## src/rtl/tpm_response_tx.sv

```systemverilog
// TPM response transmitter: builds the 10-byte big-endian response header and streams it, then the body bytes.
// Optional body stall timeout is compiled in with `define TPM_RSP_STALL_TIMEOUT_EN.
module tpm_response_tx #(
  parameter int BODY_W      = 16,
  parameter int STALL_LIMIT = 1024
) (
  input  logic              clock,
  input  logic              reset,
  input  logic              rsp_start,
  input  logic [15:0]       rsp_tag,
  input  logic [31:0]       rsp_code,
  input  logic [BODY_W-1:0] body_len,
  input  logic [7:0]        body_data,
  input  logic              body_valid,
  output logic              body_ready,
  output logic [7:0]        tx_data,
  output logic              tx_valid,
  input  logic              tx_ready,
  output logic              busy,
  output logic              done,
  output logic              abort
);

  typedef enum logic [1:0] {IDLE, HDR, BODY, DONE} state_e;

  state_e            state_q, state_d;
  logic [79:0]       hdr_q, hdr_d;
  logic [3:0]        idx_q, idx_d;
  logic [BODY_W-1:0] remain_q, remain_d;
  logic [BODY_W-1:0] eff_len;
  logic [15:0]       eff_tag;
  logic [31:0]       size;
  logic              xfer;

`ifdef TPM_RSP_STALL_TIMEOUT_EN
  logic              stalled_q, stalled_d;
  logic              abort_q, abort_d;
  logic [31:0]       stall_cnt_q, stall_cnt_d;
`endif

  if (BODY_W < 1 || BODY_W > 31) begin : g_bad_body_w
    $error("tpm_response_tx: BODY_W must be in 1..31");
  end
  if (STALL_LIMIT < 1) begin : g_bad_stall_limit
    $error("tpm_response_tx: STALL_LIMIT must be at least 1");
  end

  // The header is held as a shift register so the outbound byte is always a flop output.
  always_comb begin
    eff_len    = (rsp_code == 32'd0) ? body_len : '0;
    eff_tag    = (rsp_code == 32'd0) ? rsp_tag : 16'h8001;
    size       = 32'd10 + 32'(eff_len);
    state_d    = state_q;
    hdr_d      = hdr_q;
    idx_d      = idx_q;
    remain_d   = remain_q;
    xfer       = 1'b0;
    tx_data    = hdr_q[79:72];
    tx_valid   = 1'b0;
    body_ready = 1'b0;
    busy       = 1'b0;
    done       = 1'b0;
`ifdef TPM_RSP_STALL_TIMEOUT_EN
    stalled_d   = stalled_q;
    stall_cnt_d = stall_cnt_q;
    abort_d     = 1'b0;
`endif
    unique case (state_q)
      IDLE: begin
        if (rsp_start) begin
          hdr_d    = {eff_tag, size, rsp_code};
          idx_d    = '0;
          remain_d = eff_len;
`ifdef TPM_RSP_STALL_TIMEOUT_EN
          stalled_d   = 1'b0;
          stall_cnt_d = '0;
`endif
          state_d  = HDR;
        end
      end
      HDR: begin
        busy     = 1'b1;
        tx_valid = 1'b1;
        if (tx_ready) begin
          hdr_d = {hdr_q[71:0], 8'h00};
          idx_d = idx_q + 4'd1;
          if (idx_q == 4'd9) begin
            idx_d   = '0;
            state_d = (remain_q != '0) ? BODY : DONE;
          end
        end
      end
      BODY: begin
        busy       = 1'b1;
        tx_data    = body_data;
        tx_valid   = body_valid;
        body_ready = tx_ready;
        xfer       = body_valid & tx_ready;
`ifdef TPM_RSP_STALL_TIMEOUT_EN
        // Once stalled, pad with zeros so the frame still matches the advertised size.
        if (stalled_q) begin
          tx_data    = 8'h00;
          tx_valid   = 1'b1;
          body_ready = 1'b0;
          xfer       = tx_ready;
        end else if (body_valid) begin
          stall_cnt_d = '0;
        end else if (stall_cnt_q == 32'(STALL_LIMIT - 1)) begin
          stalled_d = 1'b1;
          abort_d   = 1'b1;
        end else begin
          stall_cnt_d = stall_cnt_q + 32'd1;
        end
`endif
        if (xfer) begin
          remain_d = remain_q - BODY_W'(1);
          if (remain_q == BODY_W'(1)) begin
            state_d = DONE;
          end
        end
      end
      DONE: begin
        done    = 1'b1;
        state_d = IDLE;
      end
      default: state_d = IDLE;
    endcase
  end

  always_ff @(posedge clock) begin
    if (reset) begin
      state_q  <= IDLE;
      hdr_q    <= '0;
      idx_q    <= '0;
      remain_q <= '0;
    end else begin
      state_q  <= state_d;
      hdr_q    <= hdr_d;
      idx_q    <= idx_d;
      remain_q <= remain_d;
    end
  end

`ifdef TPM_RSP_STALL_TIMEOUT_EN
  always_ff @(posedge clock) begin
    if (reset) begin
      stalled_q   <= 1'b0;
      abort_q     <= 1'b0;
      stall_cnt_q <= '0;
    end else begin
      stalled_q   <= stalled_d;
      abort_q     <= abort_d;
      stall_cnt_q <= stall_cnt_d;
    end
  end

  assign abort = abort_q;
`else
  assign abort = 1'b0;
`endif

endmodule
```

## config.mk

```make
export PLATFORM = ihp-sg13g2
export DESIGN_NAME = tpm_response_tx
export DESIGN_NICKNAME = d
export VERILOG_FILES = /design/src/rtl/tpm_response_tx.sv
export SDC_FILE = /design/constraint.sdc
export NUM_CORES = 1
export LEC_CHECK = 0
export BUFFER_PORTS_ARGS = -buffer_cell sg13g2_buf_2
export CORE_ASPECT_RATIO = 1.75
export CORE_MARGIN = 20
export CORE_UTILIZATION = 38
export CTS_CLUSTER_DIAMETER = 40
export DETAILED_ROUTE_END_ITERATION = 10
export GPL_ROUTABILITY_DRIVEN = 0
export GPL_TIMING_DRIVEN = 0
export SLEW_MARGIN = 10
export SYNTH_ARGS = -nofsm -noshare
export SYNTH_HDL_FRONTEND = slang
export SYNTH_SLANG_ARGS = --single-unit
```

## constraint.sdc

```tcl
create_clock -name clock -period 1.5 [get_ports clock]
set_input_delay 0.3 -clock clock [delete_from_list [all_inputs] [get_ports clock]]
set_output_delay 0.3 -clock clock [all_outputs]
set_load 0.005 [all_outputs]
```

==> impl_results.md, run 1 <==
* Total CTS buffers at 17
* YS warnings at 1
* Detail Route Antenna Nets at 0
* Tot GR Track Use at 8.58%
* Iteration-0 DRC Markers at 379
* Top cells by area, synth: dfrbpq_1 47%, a21oi_1 7.7%, nand2_1 5.7%
* Global-route wire length before repair at 41.6 mm
* I/O pins at 90
* Tcrit/Tclk final at 96.2%
* Fillcell total at 1575
* R2r endpoint: remain_q[10]$_SDFFE_PP0P_
* Proportion of layout cells with a drive suffix above 1 at 20.4%
* RSZ-0062 raised after global routing: yes
* Tap cells at 0
* Area growth, synth to finish at 30.6%
* Clock Tree Buf Depth at 2
* Max IR drop VDD at 33.7 mV
* Total number of vias at 6010
* Leading area contributor after synthesis: dfrbpq_1
* Max-Slew Margin vs Limit at 88.7%
* Worst-case reg-to-reg path depth at 8
* Largest net degree at the start of global routing at 17
* Row count at 57
* FF+latch count, synth at 102
* Seq/Total Area, Yosys at 46.7%
* Number of H-tree levels at 4
* Hold depth at 3
* Initial antenna violation count at 0
* Die width at 167 µm
* Vias in the first global route at 5905
* Crit path kind: flop to output port
* Synth cell types at 35
* Setup-failing EPs final at 0
* Fmax at 693 MHz
* Place WS at -0.516 ns
* Starting Density at 39.3%
* Post-layout min period at 1.44 ns
* Final hold viol count at 0
* Utilization after layout at 51.3%
* Static Leakage at 907 nW
* R2R Setup Slk at 0.10 ns
* Crit path max fanout at 8
* Avg Cell Area, Syn at 15.8 µm²
* Slew Limit Fails at 0
* Clock transition at the registers of the reported paths at 0.03 ns
* Crit start category: flop
* Die outline height at 262 µm
* DRT Wirelength at 27.6 mm
* Worst Hold Class: primary input to flop
* Worst-skew pair later-pin latency at 0.30 ns
* Maxcap violations at 0
* Final hold slack at 0.197 ns
* N_diodes at 0
* Max-fanout violation count at 1
* Hold Path End: hdr_q[5]$_SDFFE_PP0P_
* Detailed-placement wirelength estimate at 22.2 mm
* Share of the synthesized area in the top cell type at 46.7%
* Core area at 27200 µm²
* Top_reg_cell synth: dfrbpq_1
* Gate Count Post-Synth at 676
* Total grt overflow at 0
* Port Buffers at 86
* Hold_buf cts at 0
* Clock skew at 0.00716 ns
* Remaining DRCs at 0
* WP data arrival at 1.14 ns
* Crit end category: output port
* Pwr Density at 542 nW/µm²
* Drt wl/cell at 28.6 µm
* Status: complete, but fails checks
* Die area at 43700 µm²
* Failing checks: max-fanout violations
* Worst slew pin tran at 0.283 ns
* DR vias/cell at 6.23
* Clock Sinks at 102
* Req. time, crit path at 1.20 ns
* Crit Reg-Reg Startpoint: state_q[1]$_SDFFE_PP0P_
* Setup WS post-layout at 0.0571 ns
* Layout Nets at 1033
* CTS tree: built
* Clk root buf: buf_8
* Hold Startpoint: rsp_code[5]
* Post-synthesis cell area at 10700 µm²
* Initial DRT Pass Iterations at 5
==> cell usage in the layout, fill, tap and decap left out, types with 3 or more instances in the layout <==
master    Yosys  routed
a221oi_1     31      31
o21ai_1      32      32
buf_1        28      77
a21o_1        5       5
and3_1        5       5
buf_4        10      16
a22oi_1      20      20
nor3_2       11      11
a21oi_1      91      91
nand3_1      22      22
nor2_2        3       3
nor2_1       75      75
nor4_1       11      11
nand2b_1      5       5
nand2_1      84      82
buf_16        0      20
nand4_1       7       7
xnor2_1       7       7
buf_2        18     107
tiehi         1     102
inv_1        10      20
mux2_1        8       8
buf_8         7      20
nor3_1       31      31
and2_1       10      10
dfrbpq_1    102     100
nor2b_1       8       6
nand3b_1      4       4
nor4_2       11      11
xor2_1       11      11
==> final cells by class <==
cell class	count	area (µm²)	area share (%)
timing repair buffer	165	1700	12.2
inverter	11	61.7	0.442
clock buffer	17	749	5.37
buffer	58	691	4.95
sequential	102	5000	35.8
tie	103	748	5.35
clock inverter	10	54.4	0.390
multi-input combinational	498	4960	35.5
==> timing repair <==
action,in CTS,in global routing
setup buffers,13,17
setup endpoints to repair,92,84
resized for setup,55,27
gates cloned,0,0
hold endpoints to repair,0,0
pin swaps,2,8
==> worst max-delay path: stages, from the launching register on <==
cell and delay (ns):
dfrbpq_2 0.20, buf_8 0.08, nor2b_2 0.11, buf_8 0.09
buf_16 0.07, buf_16 0.07, mux2_1 0.15, buf_2 0.08
==> logic make-up after synthesis <==
logic type,Yosys count,share of synthesized area [%]
and+or+nand+nor,292,25.0
other,2,0.136
AOI/OAI and AO/OA,180,17.4
DFF,102,46.7
muxes,8,1.36
buffers and inverters,74,6.91
xor gates and xnor gates,18,2.44
==> synth_stat cells (2+ instances only) <==
cell,count
nor4_1,11
a21oi_1,91
or3_1,2
buf_2,18
and3_1,5
nor4_2,11
a221oi_1,31
nand2b_1,5
mux2_1,8
inv_1,10
nand4_1,7
xor2_1,11
and2_1,10
nor3_2,11
o21ai_1,32
nor3_1,31
xnor2_1,7
a22oi_1,20
nor2_1,75
a21o_1,5
buf_4,10
dfrbpq_1,102
buf_8,7
buf_1,28
nand3_1,22
or4_1,2
nand3b_1,4
nor2_2,3
nand2_1,84
nor2b_1,8
==> flip-flops by register name, indices dropped and copies added, names as in the netlist <==
| register | cells |
|---|---|
| hdr_q | 80 |
| remain_q | 16 |
| idx_q | 4 |
| state_q | 2 |
==> metrics by stage <==
step           setup TNS, ns  cell area (µm²)  power [mW]  cells
5_1_grt               -0.164            14000        7.80    964
3_3_place_gp           -1.57            12200        4.93    863
4_1_cts               -0.691            13700        7.54    951
6_report                   0            14000        7.56    964
3_5_place_dp          -32.56            12600        5.01    913
2_1_floorplan              0            11400        4.61    777
==> layer usage <==
metal / global-route usage (%) / wire (µm) / vias up
Metal1: - / - / 2949
Metal2: 23.3 / 14600 / 2778
Metal3: 11.7 / 10900 / 277
Metal4: 0.803 / 2080 / 6
Metal5: 0 / 38 / -
==> report_power, final <==
part	internal, mW	switching (mW)
sequential	3.92	0.0783
clock	1.62	0.838
combinational	0.477	0.632
==> worst max path at each step <==
| stage | from | endpoint | depth (start not counted) |
|---|---|---|---|
| after floorplan | rsp_code[24] | hdr_q[73]$_SDFFE_PP0P_ | 8 |
| after global placement | rsp_code[31] | remain_q[1]$_SDFFE_PP0P_ | 7 |
| after detailed placement | state_q[0]$_SDFFE_PP0P_ | hdr_q[62]$_SDFFE_PP0P_ | 12 |
| after CTS | state_q[1]$_SDFFE_PP0P_ | tx_data[5] | 9 |
| after global routing | state_q[1]$_SDFFE_PP0P_ | tx_data[5] | 7 |
| final | state_q[1]$_SDFFE_PP0P_ | tx_data[5] | 7 |
No activity file was read; power rests on OpenSTA's default activity.
==> inputs of run 2 (changes only) <==
--- a/config.mk
+++ b/config.mk
@@ -5,6 +5,7 @@
 export SDC_FILE = /design/constraint.sdc
 export NUM_CORES = 1
 export LEC_CHECK = 0
+export ABC_AREA = 1
 export BUFFER_PORTS_ARGS = -buffer_cell sg13g2_buf_2
 export CORE_ASPECT_RATIO = 1.75
 export CORE_MARGIN = 20
@@ -13,6 +14,7 @@
 export DETAILED_ROUTE_END_ITERATION = 10
 export GPL_ROUTABILITY_DRIVEN = 0
 export GPL_TIMING_DRIVEN = 0
+export MAX_ROUTING_LAYER = Metal4
 export SLEW_MARGIN = 10
 export SYNTH_ARGS = -nofsm -noshare
 export SYNTH_HDL_FRONTEND = slang
==> impl_results.md, run 2 <==
* Drt wl/cell at 25.6 µm (-11%)
* Proportion of layout cells with a drive suffix above 1 at 23.0% (+2.6 points)
* Clock Tree Buf Depth at 2 (unchanged)
* Hold Path End: hdr_q[4]$_SDFFE_PP0P_
* Setup WS post-layout at -0.505 ns (-0.562 ns)
* Final hold viol count at 0 (unchanged)
* Crit end category: flop
* Most frequent cells in the layout: 128 x a21oi_1, 115 x buf_1, 102 x tiehi
* Crit start category: primary input
* Clk root buf: buf_8
* Initial antenna violation count at 0 (unchanged)
* Worst Hold Class: primary input to flop
* Utilization after layout at 54.0% (+2.6 points)
* Tap cells at 0 (unchanged)
* Starting Density at 38.9% (-0.45 points)
* Biggest register: hdr_q
* Vias in the first global route at 6003 (+1.7%)
* Pwr Density at 721 nW/µm² (+33%)
* Die area at 43000 µm² (-1.5%)
* Max-fanout violation count at 1 (unchanged)
* I/O pins at 90 (unchanged)
* Post-synthesis cell area at 10500 µm² (-1.9%)
* Clock Sinks at 102 (unchanged)
* RSZ-0062 raised after global routing: yes
* Worst-skew pair later-pin latency at 0.30 ns (about the same)
* Setup-failing EPs final at 12 (+12)
* WP data arrival at 2.17 ns (+1.03 ns)
* Total grt overflow at 0 (unchanged)
* Gate Count Post-Synth at 732 (+8.3%)
* Iteration-0 DRC Markers at 280 (-26%)
* Placed cells at 973 (+6.6%)
* Total number of vias at 6021 (+0.18%)
* YS warnings at 1 (unchanged)
* Max IR drop VDD at 16.4 mV (-51%)
* Most common cell in the netlist: a21oi_1
* Initial DRT Pass Iterations at 6 (+1)
* Total CTS buffers at 17 (unchanged)
* Area growth, synth to finish at 38.9%
* Leading area contributor after synthesis: dfrbpq_1
* Largest net degree at the start of global routing at 17 (unchanged)
* Core area at 27000 µm² (-0.76%)
* Fmax at 499 MHz (-28%)
* Fillcell total at 1589 (+0.89%)
* Biggest regs: hdr_q: 80 flops, remain_q: 16 flops, idx_q: 4 flops
* Max reg flops at 80 (unchanged)
* Port Buffers at 87 (+1.2%)
* Tot GR Track Use at 11.7% (+3.2 points)
* Maxcap violations at 0 (unchanged)
* Total chip power at 10.5 mW (+39%)
* Layout Nets at 1138 (+10%)
* Max-Slew Margin vs Limit at 89.6% (+0.92 points)
* Top cells by area, synth: dfrbpq_1 48%, a21oi_1 11%, o21ai_1 7.6%
* Share of the synthesized area in the top cell type at 47.6% (+0.90 points)
* FF+latch count, synth at 102 (unchanged)
* Clock skew at 0.00497 ns (-0.00219 ns)
* Row count at 57 (unchanged)
* Worst slew pin tran at 0.260 ns (-0.0231 ns)
* Remaining DRCs at 0 (unchanged)
* Global-route wire length before repair at 41.1 mm (-1.1%)
* Commonest non-fill, non-tap cell in the layout: a21oi_1
* Place WS at -1.19 ns (-0.677 ns)
* Status: complete, but fails checks
* Die width at 166 µm (-0.73%)
* R2r endpoint: hdr_q[44]$_SDFFE_PP0P_
* Hold Startpoint: rsp_code[4]
* Die outline height at 260 µm (-0.81%)
* R2R Setup Slk at 0.08 ns (-0.02 ns)
* CTS tree: built
* Final non-filler cell total at 1069 (+11%)
* Hold_buf cts at 0 (unchanged)
* Crit Reg-Reg Startpoint: state_q[0]$_SDFFE_PP0P_
* Detail Route Antenna Nets at 0 (unchanged)
* Req. time, crit path at 1.67 ns (+0.47 ns)
* Failing checks: max-fanout violations, negative setup slack
* Detailed-placement wirelength estimate at 21.2 mm (-4.5%)
* Top cells by count, synth: 132 x a21oi_1, 102 x dfrbpq_1, 88 x o21ai_1
* DR vias/cell at 5.63 (-9.7%)
* DRT Wirelength at 27.3 mm (-0.95%)
* Tcrit/Tclk final at 134% (+37 points)
* Clock transition at the registers of the reported paths at 0.03 ns (about the same)
* Synth cell types at 31 (-11%)
* Final hold slack at 0.196 ns (-0.000605 ns)
* Crit path kind: primary input to flop
* Worst-case reg-to-reg path depth at 13 (+5)
* Number of H-tree levels at 4 (unchanged)
* Static Leakage at 858 nW (-5.4%)
* Hold depth at 3 (unchanged)
* Top_reg_cell synth: dfrbpq_1
* Slew Limit Fails at 0 (unchanged)
* N_diodes at 0 (unchanged)
* Crit path max fanout at 4 (-4)
* Avg Cell Area, Syn at 14.3 µm² (-9.4%)
* Post-layout min period at 2.00 ns (+0.562 ns)
* Seq/Total Area, Yosys at 47.6% (+0.90 points)
==> run 2: stage by stage <==
stage	area [µm²]	setup TNS (ns)
2_1_floorplan	11200	-2.41
3_3_place_gp	12000	-33.20
3_5_place_dp	12400	-56.04
4_1_cts	14100	-5.75
5_1_grt	14600	-5.54
6_report	14600	-3.97
==> run 2: layout make-up <==
cell class	count	area, µm²	share of cell area, %
sequential	102	5010	34.4
multi-input combinational	525	4840	33.3
timing repair buffer	212	2300	15.8
clock buffer	17	749	5.14
tie	103	748	5.13
buffer	49	561	3.85
inverter	51	310	2.13
clock inverter	10	54.4	0.374
==> run 2: critical path, cell delays in order <==
cell	delay, ns
buf_2	0.06
nor2_2	0.06
nand2_2	0.06
nor2_2	0.06
nand2_2	0.06
nor2_2	0.15
buf_8	0.12
nand3_1	0.11
nand2_2	0.07
nand4_1	0.10
buf_2	0.11
nor3_2	0.12
nand4_1	0.12
buf_2	0.13
buf_8	0.08
nor2_2	0.05
nor2_2	0.04
o21ai_1	0.10
nand2b_1	0.16
a21oi_2	0.10
==> run 2: worst max path at each step <==
stage                             from                     end  slack, ns  cells past startpoint
after global routing      rsp_code[29]  hdr_q[45]$_SDFFE_PP0P_      -0.62                     21
after global placement    rsp_code[31]  hdr_q[48]$_SDFFE_PP0P_      -1.03                     17
after CTS                 rsp_code[30]  hdr_q[48]$_SDFFE_PP0P_      -0.47                     18
final                     rsp_code[13]  hdr_q[45]$_SDFFE_PP0P_      -0.50                     20
after detailed placement  rsp_code[29]  hdr_q[48]$_SDFFE_PP0P_      -1.19                     18
after floorplan           rsp_code[11]  hdr_q[48]$_SDFFE_PP0P_      -0.42                     16
==> run 2: cells by family after synthesis <==
family | count (synthesis) | synth area share, %
muxes | 2 | 0.346
and+or+nand+nor | 269 | 21.6
buffers and inverters | 103 | 7.21
other | 2 | 0.138
AOI/OAI and AO/OA | 250 | 22.5
xor gates and xnor gates | 4 | 0.554
DFF | 102 | 47.6
==> run 2: power by group <==
| part | internal (mW) | switching (mW) |
|---|---|---|
| logic | 1.45 | 1.92 |
| registers | 4.46 | 0.218 |
| clock network | 1.62 | 0.833 |
| total | 7.52 | 2.97 |
==> run 2: what timing repair did <==
item / 4_1_cts / 5_1_grt
resized for setup: 101 / 69
setup endpoints to repair: 113 / 93
pin swaps: 24 / 39
setup buffers: 79 / 38
==> run 2: layer usage <==
metal | routed length (µm) | vias up | part of all wire (%) | GRT usage [%]
Metal4 | 1410 | 0 | 5.2 | 0.263
Metal5 | 0 | - | 0 | -
Metal2 | 14600 | 2701 | 53 | 22.3
Metal1 | - | 3126 | - | -
Metal3 | 11300 | 194 | 41 | 12.5
